===== src/rtl/crt_clock_frac_divider.sv =====
// rtl/crt_clock_frac_divider.sv - fractional pixel-clock generator with enable gating and safe retuning
//
// Generates PixelClock with mean frequency CRTClockFreq from a system clock of
// SystemClockFreq (both in MHz) using a phase accumulator, so non-integer ratios
// are supported. Retuning and stopping happen only at the end of a pixel period.
//
// Ports:
//   Clock            in   system clock
//   Reset            in   synchronous, active-high
//   Enable           in   run request; low stops at the next clean period boundary
//   SystemClockFreq  in   system clock frequency, MHz
//   CRTClockFreq     in   requested pixel clock frequency, MHz
//   PixelClock       out  generated clock (registered), ~50% duty
//   PixelTick        out  one-cycle pulse on the cycle PixelClock goes 0->1
//   Running          out  high while the generator is in RUN
//   ConfigUpdated    out  one-cycle pulse when a new configuration is adopted
//   ConfigError      out  live inputs invalid: Sys==0, Crt==0 or 2*Crt>Sys

module crt_clock_frac_divider #(
    parameter int SystemClockSize = 10
) (
    input  logic                       Clock,
    input  logic                       Reset,
    input  logic                       Enable,
    input  logic [SystemClockSize-1:0] SystemClockFreq,
    input  logic [SystemClockSize-1:0] CRTClockFreq,
    output logic                       PixelClock,
    output logic                       PixelTick,
    output logic                       Running,
    output logic                       ConfigUpdated,
    output logic                       ConfigError
);

    localparam int W = SystemClockSize;

    typedef enum logic {
        IDLE = 1'b0,
        RUN  = 1'b1
    } state_t;

    state_t         state, state_n;
    // One bit wider than the frequencies so the accumulator, the increment and
    // their sum share a width; the top bit stays 0 because acc < act_sys.
    logic [W:0]     acc, acc_n;
    logic [W-1:0]   act_sys, act_sys_n;
    logic [W-1:0]   act_crt, act_crt_n;
    logic           pixel_clock, pixel_clock_n;
    logic           pixel_tick, pixel_tick_n;
    logic           config_updated, config_updated_n;
    logic           config_error;

    logic           valid;
    logic           changed;
    logic [W:0]     sum;
    logic [W:0]     sum_wrapped;
    logic           toggle;

    // 2*Crt <= Sys evaluated at W+1 bits so the doubling cannot overflow
    assign valid = (SystemClockFreq != '0) && (CRTClockFreq != '0) &&
                   ({CRTClockFreq, 1'b0} <= {1'b0, SystemClockFreq});

    assign changed = (SystemClockFreq != act_sys) || (CRTClockFreq != act_crt);

    assign sum         = acc + {act_crt, 1'b0};
    assign sum_wrapped = sum - {1'b0, act_sys};
    assign toggle      = (sum >= {1'b0, act_sys});

    always_comb begin
        state_n          = state;
        acc_n            = acc;
        act_sys_n        = act_sys;
        act_crt_n        = act_crt;
        pixel_clock_n    = pixel_clock;
        pixel_tick_n     = 1'b0;
        config_updated_n = 1'b0;

        case (state)
            IDLE: begin
                pixel_clock_n = 1'b0;
                acc_n         = '0;
                if (Enable && valid) begin
                    act_sys_n        = SystemClockFreq;
                    act_crt_n        = CRTClockFreq;
                    config_updated_n = 1'b1;
                    state_n          = RUN;
                end
            end

            RUN: begin
                if (toggle) begin
                    acc_n         = sum_wrapped;
                    pixel_clock_n = ~pixel_clock;
                    pixel_tick_n  = ~pixel_clock;
                end else begin
                    acc_n = sum;
                end

                // Period boundary: PixelClock falls this cycle, so stopping or
                // retuning here never produces a runt pulse.
                if (toggle && pixel_clock) begin
                    if (!Enable) begin
                        state_n = IDLE;
                        acc_n   = '0;
                    end else if (changed) begin
                        acc_n = '0;
                        if (valid) begin
                            act_sys_n        = SystemClockFreq;
                            act_crt_n        = CRTClockFreq;
                            config_updated_n = 1'b1;
                        end else begin
                            state_n = IDLE;
                        end
                    end
                end
            end

            default: begin
                state_n       = IDLE;
                acc_n         = '0;
                pixel_clock_n = 1'b0;
            end
        endcase
    end

    always_ff @(posedge Clock) begin
        if (Reset) begin
            state          <= IDLE;
            acc            <= '0;
            act_sys        <= '0;
            act_crt        <= '0;
            pixel_clock    <= 1'b0;
            pixel_tick     <= 1'b0;
            config_updated <= 1'b0;
            config_error   <= 1'b0;
        end else begin
            state          <= state_n;
            acc            <= acc_n;
            act_sys        <= act_sys_n;
            act_crt        <= act_crt_n;
            pixel_clock    <= pixel_clock_n;
            pixel_tick     <= pixel_tick_n;
            config_updated <= config_updated_n;
            config_error   <= ~valid;
        end
    end

    assign PixelClock    = pixel_clock;
    assign PixelTick     = pixel_tick;
    assign Running       = (state == RUN);
    assign ConfigUpdated = config_updated;
    assign ConfigError   = config_error;

endmodule


===== config.mk =====
export PLATFORM = asap7
export DESIGN_NAME = crt_clock_frac_divider
export DESIGN_NICKNAME = d
export VERILOG_FILES = /design/src/rtl/crt_clock_frac_divider.sv
export SDC_FILE = /design/constraint.sdc
export NUM_CORES = 1
export LEC_CHECK = 0
export BUFFER_PORTS_ARGS = -buffer_cell BUFx2_ASAP7_75t_R
export CAP_MARGIN = 20
export CORE_MARGIN = 3
export CORE_UTILIZATION = 40
export CORNER = TC
export CTS_CLUSTER_DIAMETER = 25
export CTS_CLUSTER_SIZE = 40
export DETAILED_ROUTE_END_ITERATION = 7
export SKIP_LAST_GASP = 1
export SYNTH_ARGS = -nofsm -noshare
export SYNTH_HDL_FRONTEND = slang
export SYNTH_SLANG_ARGS = --single-unit

===== constraint.sdc =====
# times in ps, capacitances in fF
create_clock -name Clock -period 675 [get_ports Clock]
set_clock_uncertainty 15 [all_clocks]
set_input_delay 33.75 -clock Clock [delete_from_list [all_inputs] [get_ports Clock]]
set_output_delay 33.75 -clock Clock [all_outputs]
set_load 3 [all_outputs]

==> run metrics, run 1 <==
run status finished clean; post-synthesis instance area 43.55 µm²; setup slack, reg-to-reg 49 ps; Worst-path clk slew 36 ps; Total GRT Usage 0.04026; fmax 1597 MHz; ratio of routed vias to standard cells 7.216; Data arrival, critical path 652 ps; Detail Route Antenna Nets 0; syn_nets 342; Hold Path Cell Cnt 4; power share of the combinational group 0.386; total congestion overflow after global routing 0; reported net switching power 0.00006585 W; list of most frequent post-synthesis cells DFFHQNx1_ASAP7_75t_R, INVx1_ASAP7_75t_R, AND3x1_ASAP7_75t_R; accumulated negative setup slack 0 ps; length of the first detailed-routing pass in iterations 2; total CTS buffers 5; largest driver fanout on the critical path 12; total via count after detailed routing 2937; Crit Path Class reg2reg; count of port buffers added during placement 27; wire length on M3 421 µm; H-tree lvl count 2; number of nets at the end of the flow 358; slew at the pin with the worst max-slew slack 159.7 ps; number of buffers on the longest clock path 2; die extent in y 16.43 µm; M2 WL 367 µm; cts hold-fix bufs 0; # rows 37; number of cells upsized or downsized after cts 0; number of library cell types mapped by synthesis 40; routed length on M4 97 µm; Clock Power Share 0.243; count of routing violations after the opening detailed-route iteration 59; CP startpoint kind register; final HPWL from detailed placement 699.4 µm; switching portion of total power 0.3298; launch instance of the worst min-delay path SystemClockFreq[0]; end of the worst hold path act_sys[0]; setup repair after global routing missed its margin false; Clock Tree Root BUFx2_ASAP7_75t_R; diodes inserted 0; core box area 103.6 µm²; Power Density 4252 nW/µm²; Slew Limit Headroom 0.5009; source of the worst register-to-register timing path act_crt[0]; final number of setup-violating endpoints 0; vias in the first global route 2801; post-synthesis sequential area ratio 0.2410; largest area contributor in the synthesized netlist DFFHQNx1_ASAP7_75t_R; async set-reset flop share out of synthesis 0; wire length of the first global-routing pass 1.404 mm; final critical-path share of the clock period 0.9278; maximum number of pins on one net before global-route repair 24; post-synthesis cell count 316; Post-Synthesis Mean Instance Area 0.1378 µm²; fin crit period 626.3 ps; class of the tightest hold or removal check in2reg; Top FF cell, synth DFFHQNx1_ASAP7_75t_R; # clock sinks 36; initial standard-cell utilization of the core 0.4205; number of remaining DRC errors 0; Worst Reg-to-Reg Cells 11; die width 16.43 µm; LEAKAGE 37.95 nW; synthesis-to-finish area growth 7.835%; Skew-Pair Late Insertion Delay 54 ps; endpoint type of the worst setup path register; Layout Utilization 0.4534; portion of total power attributed to sequential cells 0.371; Post-CTS Setup Bufs 0; dominant cells by area after synthesis DFFHQNx1_ASAP7_75t_R, XOR2x2_ASAP7_75t_R, AOI221x1_ASAP7_75t_R, AND3x1_ASAP7_75t_R, XNOR2x2_ASAP7_75t_R; TritonCTS clock tree done; number of I/O pins 28; flop and latch count out of synthesis 36; IR drop worst, VDD 0.001243 V; Yosys top cell area share 0.2410; required time at the worst-slack endpoint 701 ps; proportion of layout cells with a drive suffix above 1 0.4264; max-cap violation count 0; yosys warns 1; number of filler cells placed in the layout 524; GPL Wtd Cong 0.5412; full die area 270.1 µm²; max-slew violations 0; R2R Path End acc[5]; wirelength, routed 906 µm; wire length per cell 2.226 µm; Internal 0.0001338 W; final number of hold-violating endpoints 0
==> flip-flops by register name, summed over array words and instances, names as in the netlist <==
register       count
acc               11
act_crt           10
act_sys           10
ConfigError        1
ConfigUpdated      1
PixelClock         1
PixelTick          1
Running            1
==> cell usage in the layout (no fill, tap or decap), drive strengths merged, types with 6 or more instances in the layout <==
| cell | instances |
|---|---|
| AND2 | 16 |
| OR3 | 9 |
| DFFHQN | 36 |
| AO21 | 10 |
| BUF | 37 |
| OAI21 | 6 |
| AND3 | 32 |
| NOR2 | 9 |
| OA21 | 6 |
| AOI221 | 20 |
| MAJ | 13 |
| INV | 36 |
| XNOR2 | 16 |
| XOR2 | 27 |
| OA211 | 6 |
==> logic make-up after synthesis <==
kind of cell | after synthesis | share of synthesized area
fa+ha+maj | 16 | 0.05323
xor+xnor | 43 | 0.1587
buf+inv | 56 | 0.07934
compound gates | 80 | 0.2759
simple gates | 85 | 0.1918
flops | 36 | 0.2410
==> per-layer routing <==
metal  part of all wire  global-route usage  up-vias
M1                    -                   -     1166
M2                 0.41             0.08784     1643
M3                 0.46             0.07657      113
M4                 0.11             0.02212       15
M5                0.022            0.009225        0
M6                    0                   0        0
M7                    0                   0        -
==> cell type report <==
cell class                 instances  area [µm²]  area share
sequential                        36       10.50      0.2235
inverter                          36       1.575     0.03353
clock buffer                       8      0.9914     0.02111
multi-input combinational        224       29.60      0.6302
tap                               74       2.158     0.04595
timing repair buffer              29       2.143     0.04564
==> critical path: stages (launching register included) <==
cell and delay (ps):
DFFHQNx1_ASAP7_75t_R 86, NOR2x1_ASAP7_75t_R 26, FAx1_ASAP7_75t_R 98, FAx1_ASAP7_75t_R 54
MAJx2_ASAP7_75t_R 43, MAJx2_ASAP7_75t_R 31, MAJx2_ASAP7_75t_R 30, OA211x2_ASAP7_75t_R 38
OA21x2_ASAP7_75t_R 31, OR3x1_ASAP7_75t_R 35, AOI211x1_ASAP7_75t_R 72, AND3x4_ASAP7_75t_R 49
==> metrics by stage <==
stage	worst slack, ps	hold slack [ps]	area [µm²]	instances	power [W]
2_1_floorplan	111.0	29.63	43.55	316	0.0001482
3_3_place_gp	59.16	55.11	45.97	399	0.0001535
3_5_place_dp	52.47	56.43	45.97	399	0.0001540
4_1_cts	46.45	7.685	46.96	407	0.0002006
5_1_grt	32.23	6.897	46.96	407	0.0002059
6_report	48.74	8.403	46.96	407	0.0001997
==> power by group through the flow <==
| stage | registers, W | clock network [W] | logic [W] |
|---|---|---|---|
| 2_1_floorplan | 0.0000741 | 0 | 0.0000741 |
| 3_3_place_gp | 0.0000769 | 0 | 0.0000767 |
| 3_5_place_dp | 0.0000769 | 0 | 0.0000771 |
| 4_1_cts | 0.0000740 | 0.0000491 | 0.0000774 |
| 5_1_grt | 0.0000744 | 0.0000509 | 0.0000806 |
| 6_report | 0.0000741 | 0.0000485 | 0.0000771 |
==> how the worst max path moves through the flow <==
| stage | startpoint | endpoint | slack [ps] | cells after the start |
|---|---|---|---|---|
| 4_1_cts | act_crt[0] | acc[5] | 46 | 11 |
| 3_3_place_gp | act_crt[0] | acc[5] | 59 | 11 |
| 3_5_place_dp | act_crt[0] | acc[5] | 52 | 11 |
| 2_1_floorplan | act_crt[1] | acc[5] | 111 | 13 |
| 5_1_grt | act_crt[0] | acc[5] | 32 | 11 |
| 6_report | act_crt[0] | acc[5] | 49 | 11 |
Power figures use the tool's default switching activity.
==> run 2, diff against run 1 <==
CELL_PAD_IN_SITES_DETAIL_PLACEMENT = 1   (was not set)
CELL_PAD_IN_SITES_GLOBAL_PLACEMENT = 1   (was not set)
PLACE_DENSITY_LB_ADDON = 0.1   (was not set)
SLEW_MARGIN = 30   (was not set)
==> run 2 against run 1 <==
Largest power group unchanged. Combinational power grew 0.5%. Non-clock buffer count did not move. Critical endpoint unchanged. Sequential power is essentially flat. Critical path type unchanged. Register-to-register slack worse by 5 ps.
==> run metrics, run 2 (synthesis results as in run 1) <==
count of port buffers added during placement 27 (unchanged); proportion of layout cells with a drive suffix above 1 0.4264 (unchanged); length of the first detailed-routing pass in iterations 3 (+1); number of I/O pins 28 (unchanged); full die area 270.1 µm² (unchanged); initial standard-cell utilization of the core 0.4205 (unchanged); final critical-path share of the clock period 0.9352 (+0.007364); Worst-path clk slew 39 ps (+3 ps); series of cell instances along the critical path NOR2x1 > FAx1 > FAx1 > MAJx2 > MAJx2 > MAJx2 > OA211x2 > OA21x2 > OR3x1 > AOI211x1 > AND3x4; most frequent cell on the critical path MAJx2_ASAP7_75t_R; Skew-Pair Late Insertion Delay 56 ps (+2 ps); Data arrival, critical path 658 ps (+6 ps); GPL Wtd Cong 0.5404 (-0.15%); worst hold slack across all endpoints 5.152 ps (-3.251 ps); Power Density 4283 nW/µm² (+0.72%); source of the worst register-to-register timing path act_crt[0]; largest driver fanout on the critical path 12 (unchanged); Slew Limit Headroom 0.4879 (-0.01305); Clock Tree Root BUFx2_ASAP7_75t_R; total CTS buffers 5 (unchanged); number of filler cells placed in the layout 659 (+26%); synthesis-to-finish area growth 7.835% (unchanged); vias in the first global route 2953 (+5.4%); Post-CTS Setup Bufs 0 (unchanged); wire length of the first global-routing pass 1.538 mm (+9.5%); max-cap violation count 0 (unchanged); Clock Power Share 0.245 (+0.002); area taken by flip-flops and latches 10.50 µm² (unchanged); slew at the pin with the worst max-slew slack 163.9 ps (+4.174 ps); diodes inserted 0 (unchanged); post-placement cell area 45.97 µm² (unchanged); final HPWL from detailed placement 772.6 µm (+10%); endpoint type of the worst setup path register; launch instance of the worst min-delay path SystemClockFreq[0]; Worst Reg-to-Reg Cells 11 (unchanged); max-slew violations 0 (unchanged); core box area 103.6 µm² (unchanged); largest register by flop count acc; ratio of routed vias to standard cells 7.491 (+3.8%); Crit Path Class reg2reg; run status finished clean; number of buffers on the longest clock path 2 (unchanged); switching portion of total power 0.3347 (+0.004959); wirelength, routed 998 µm (+10%); number of flip-flops under the largest register name 11 (unchanged); # rows 37 (unchanged); wire length per cell 2.452 µm (+10%); Internal 0.0001338 W (about the same); count of routing violations after the opening detailed-route iteration 87 (+47%); largest stage delay on the critical path 97 ps (about the same); die extent in y 16.43 µm (unchanged); die width 16.43 µm (unchanged); portion of total power attributed to sequential cells 0.369 (-0.002); setup repair after global routing missed its margin false; total congestion overflow after global routing 0 (unchanged); final number of hold-violating endpoints 0 (unchanged); cts hold-fix bufs 0 (unchanged); most used cells in the layout excluding fill and tap cells DFFHQNx1_ASAP7_75t_R, INVx1_ASAP7_75t_R, BUFx2_ASAP7_75t_R; accumulated negative setup slack 0 ps (unchanged); required time at the worst-slack endpoint 701 ps (about the same); total via count after detailed routing 3049 (+3.8%); # clock sinks 36 (unchanged); reported net switching power 0.00006732 W (+2.2%); cell with the largest stage delay on the worst path FAx1_ASAP7_75t_R; Multi-input gate area 29.60 µm² (unchanged); number of remaining DRC errors 0 (unchanged); registers with the highest flip-flop counts acc (11), act_crt (10), act_sys (10); CP startpoint kind register; area of all placed cells without fillers 46.96 µm² (unchanged); Hold Path Cell Cnt 4 (unchanged); TritonCTS clock tree done; class of the tightest hold or removal check in2reg; setup slack, reg-to-reg 44 ps (-5 ps); LEAKAGE 37.95 nW (unchanged); power share of the combinational group 0.385 (about the same); Detail Route Antenna Nets 0 (unchanged); R2R Path End acc[5]; end of the worst hold path act_sys[0]; number of nets at the end of the flow 358 (unchanged); fin crit period 631.2 ps (+4.971 ps); final number of setup-violating endpoints 0 (unchanged); H-tree lvl count 2 (unchanged); IR drop worst, VDD 0.001311 V (+5.5%); number of cells upsized or downsized after cts 0 (unchanged); Total GRT Usage 0.04470 (+0.004440); maximum number of pins on one net before global-route repair 24 (unchanged); fmax 1584 MHz (-0.79%)
[run 2: per-stage QoR]
stage / total power (W) / util / cells / setup slack, ps
finish: 0.0002011 / 0.4534 / 407 / 43.77
CTS: 0.0002017 / 0.4534 / 407 / 42.06
global placement: 0.0001541 / 0.4438 / 399 / 58.94
global route: 0.0002075 / 0.4534 / 407 / 18.82
floorplan: 0.0001482 / - / 316 / 111.0
detailed placement: 0.0001546 / 0.4438 / 399 / 49.26
[run 2: power by group through the flow]
stage / Sequential (W) / Clock, W / Combinational (W)
after floorplan: 0.0000741 / 0 / 0.0000741
final: 0.0000743 / 0.0000493 / 0.0000775
after detailed placement: 0.0000771 / 0 / 0.0000775
after global routing: 0.0000746 / 0.0000518 / 0.0000812
after CTS: 0.0000742 / 0.0000497 / 0.0000778
after global placement: 0.0000770 / 0 / 0.0000771
[run 2: worst max-delay path by stage]
stage,from,to,slack (ps),cells past startpoint
2_1_floorplan,act_crt[1],acc[5],111,13
3_3_place_gp,act_crt[0],acc[5],59,11
3_5_place_dp,act_crt[0],acc[6],49,11
4_1_cts,act_crt[0],acc[5],42,11
5_1_grt,act_crt[0],acc[5],19,11
6_report,act_crt[0],acc[5],44,11
[run 2: worst max-delay path: cells and delay by family (launching register included)]
family | cells | cell delay (ps)
compound gates | 3 | 144
simple gates | 3 | 111
flops | 1 | 87
fa+ha+maj | 5 | 257
[run 2: layer usage]
metal | global-route usage | vias up | wire length, µm | part of all wire
M1 | - | 1166 | - | -
M7 | 0 | - | 0 | 0
M6 | 0 | 0 | 0 | 0
M5 | 0.01309 | 0 | 31 | 0.031
M3 | 0.08321 | 93 | 454 | 0.45
M4 | 0.02505 | 17 | 94 | 0.094
M2 | 0.09684 | 1773 | 418 | 0.42
[run 2: cell type report]
| type | count | share of cell area |
|---|---|---|
| clock buffers | 8 | 0.02111 |
| inverters | 36 | 0.03353 |
| multi-input cells | 224 | 0.6302 |
| flip-flops and latches | 36 | 0.2235 |
| well taps | 74 | 0.04595 |
| repair buffers | 29 | 0.04564 |
==> run 3, diff against run 2 <==
clock period = 805 ps   (was 675 ps; I/O delays follow)
==> run 3 against run 2 <==
Via count shrank 2.2%. Highest routed layer unchanged. Sequential share of layout area grew 0.23 points. Global-route usage shrank 0.090 points. Core utilization shrank 0.46 points. Register-to-register slack gained 140 ps. Non-clock buffer count shrank 1. Largest power group unchanged.
==> run metrics, run 3 (synthesis results as in run 1) <==
run status finished clean; # rows 37 (unchanged); synthesis-to-finish area growth 6.730%; most frequent cell on the critical path MAJx2_ASAP7_75t_R; number of remaining DRC errors 0 (unchanged); highest routing layer actually used M5; most used cells in the layout excluding fill and tap cells DFFHQNx1_ASAP7_75t_R, INVx1_ASAP7_75t_R, BUFx2_ASAP7_75t_R; Layout Utilization 0.4488 (-0.004646); source of the worst register-to-register timing path act_crt[0]; initial standard-cell utilization of the core 0.4205 (unchanged); slew at the pin with the worst max-slew slack 195.2 ps (+31.33 ps); accumulated negative setup slack 0 ps (unchanged); wire length on M3 461 µm (+1.5%); M2 WL 401 µm (-4.1%); # clock sinks 36 (unchanged); end of the worst hold path act_sys[0]; Multi-input gate area 29.60 µm² (unchanged); max-cap violation count 0 (unchanged); ratio of routed vias to standard cells 7.365 (-1.7%); largest driver fanout on the critical path 20 (+8); worst setup margin 183.8 ps (+140.1 ps); Post-CTS Setup Bufs 0 (unchanged); number of filler cells placed in the layout 663 (+0.61%); final HPWL from detailed placement 775.9 µm (+0.43%); worst setup slack before clock tree synthesis 187.3 ps (+138.0 ps); setup slack, reg-to-reg 184 ps (+140 ps); maximum number of pins on one net before global-route repair 24 (unchanged); Skew-Pair Late Insertion Delay 53 ps (-3 ps); largest register by flop count acc; cell with the largest stage delay on the worst path FAx1_ASAP7_75t_R; Data arrival, critical path 652 ps (-6 ps); routed length on M4 93 µm (-1.1%); count of port buffers added during placement 27 (unchanged); number of buffers on the longest clock path 2 (unchanged); Slew Limit Headroom 0.3900 (-0.09789); Worst-path clk slew 34 ps (-4 ps); LEAKAGE 37.14 nW (-2.2%); H-tree lvl count 2 (unchanged); launch instance of the worst min-delay path SystemClockFreq[0]; series of cell instances along the critical path NOR2x1 > FAx1 > FAx1 > MAJx2 > MAJx2 > MAJx2 > OA211x2 > OA31x2 > OA31x2 > OAI21x1 > AOI221x1; diodes inserted 0 (unchanged); final number of hold-violating endpoints 0 (unchanged); endpoint type of the worst setup path register; Worst Reg-to-Reg Cells 11 (unchanged); die extent in y 16.43 µm (unchanged); cell family with most CP delay adder cells; cts hold-fix bufs 0 (unchanged); wire length per cell 2.427 µm (-1.0%); die width 16.43 µm (unchanged); number of nets at the end of the flow 357 (-0.28%); class of the tightest hold or removal check in2reg; final critical-path share of the clock period 0.7716 (-0.1635); number of flip-flops under the largest register name 11 (unchanged); Hold Path Cell Cnt 4 (unchanged); R2R Path End act_crt[2]; CP startpoint kind register; wirelength, routed 983 µm (-1.5%); wire length of the first global-routing pass 1.509 mm (-1.9%); Crit Path Class reg2reg; largest stage delay on the critical path 95 ps (-2 ps); length of the first detailed-routing pass in iterations 3 (unchanged); fin crit period 621.2 ps (-10.06 ps); max-slew violations 0 (unchanged); fmax 1610 MHz (+1.6%); core box area 103.6 µm² (unchanged); vias in the first global route 2885 (-2.3%); setup repair after global routing missed its margin false; Total GRT Usage 0.04380 (-0.0009000); total via count after detailed routing 2983 (-2.2%); total CTS buffers 5 (unchanged); Buffers & Inverters on Critical Path 0 (unchanged); post-placement cell area 45.88 µm² (-0.19%); count of routing violations after the opening detailed-route iteration 91 (+4.6%); area of all placed cells without fillers 46.48 µm² (-1.0%); Clock Tree Root BUFx2_ASAP7_75t_R; total congestion overflow after global routing 0 (unchanged); GPL Wtd Cong 0.5325 (-1.5%); required time at the worst-slack endpoint 835 ps (+134 ps); proportion of layout cells with a drive suffix above 1 0.4230 (-0.003466); area taken by flip-flops and latches 10.50 µm² (unchanged); IR drop worst, VDD 0.0009388 V (-28%); number of I/O pins 28 (unchanged); TritonCTS clock tree done; Detail Route Antenna Nets 0 (unchanged); full die area 270.1 µm² (unchanged); number of cells upsized or downsized after cts 0 (unchanged); Power Density 3350 nW/µm² (-22%); registers with the highest flip-flop counts acc (11), act_crt (10), act_sys (10); final number of setup-violating endpoints 0 (unchanged)
==> run 3: cell type report <==
cell class	instances	share of cell area
repair buffers	28	0.04423
flip-flops and latches	36	0.2258
multi-input cells	224	0.6368
well taps	74	0.04642
inverters	36	0.03388
clock buffers	7	0.01286
==> run 3: report_power, final <==
| part | total (W) | switching [W] | internal [W] |
|---|---|---|---|
| Combinational | 0.0000647 | 0.0000314 | 0.0000333 |
| Clock | 0.0000288 | 0.0000179 | 0.0000109 |
| Sequential | 0.0000622 | 0.00000545 | 0.0000568 |
==> run 3: metrics by stage <==
| step | instances | hold WS [ps] | total power, W |
|---|---|---|---|
| 2_1_floorplan | 316 | 36.13 | 0.0001243 |
| 3_3_place_gp | 398 | 56.44 | 0.0001291 |
| 3_5_place_dp | 398 | 57.82 | 0.0001297 |
| 4_1_cts | 405 | 14.65 | 0.0001567 |
| 5_1_grt | 405 | 14.43 | 0.0001613 |
| 6_report | 405 | 16.62 | 0.0001557 |
==> run 3: worst reg2reg max path, delay by kind of cell, from the launching register on <==
kind / cells / stage delay, ps
AO/OA/AOI/OAI: 5 / 234
AND/OR/NAND/NOR: 1 / 26
flip-flops: 1 / 86
adder cells (fa/ha/maj): 5 / 252
==> run 3: worst max path at each step <==
stage / from / endpoint / slack [ps] / depth (start not counted)
2_1_floorplan: act_crt[1] / acc[5] / 241 / 13
3_3_place_gp: act_crt[0] / acc[5] / 191 / 11
3_5_place_dp: act_crt[0] / acc[5] / 187 / 11
4_1_cts: act_crt[0] / act_crt[2] / 183 / 11
5_1_grt: act_crt[0] / act_sys[3] / 159 / 11
6_report: act_crt[0] / act_crt[2] / 184 / 11
==> run 3: per-layer routing <==
layer	vias up	GRT usage
M1	1164	-
M2	1721	0.09488
M3	77	0.08476
M4	21	0.02256
M5	0	0.01042
M6	0	0
M7	-	0
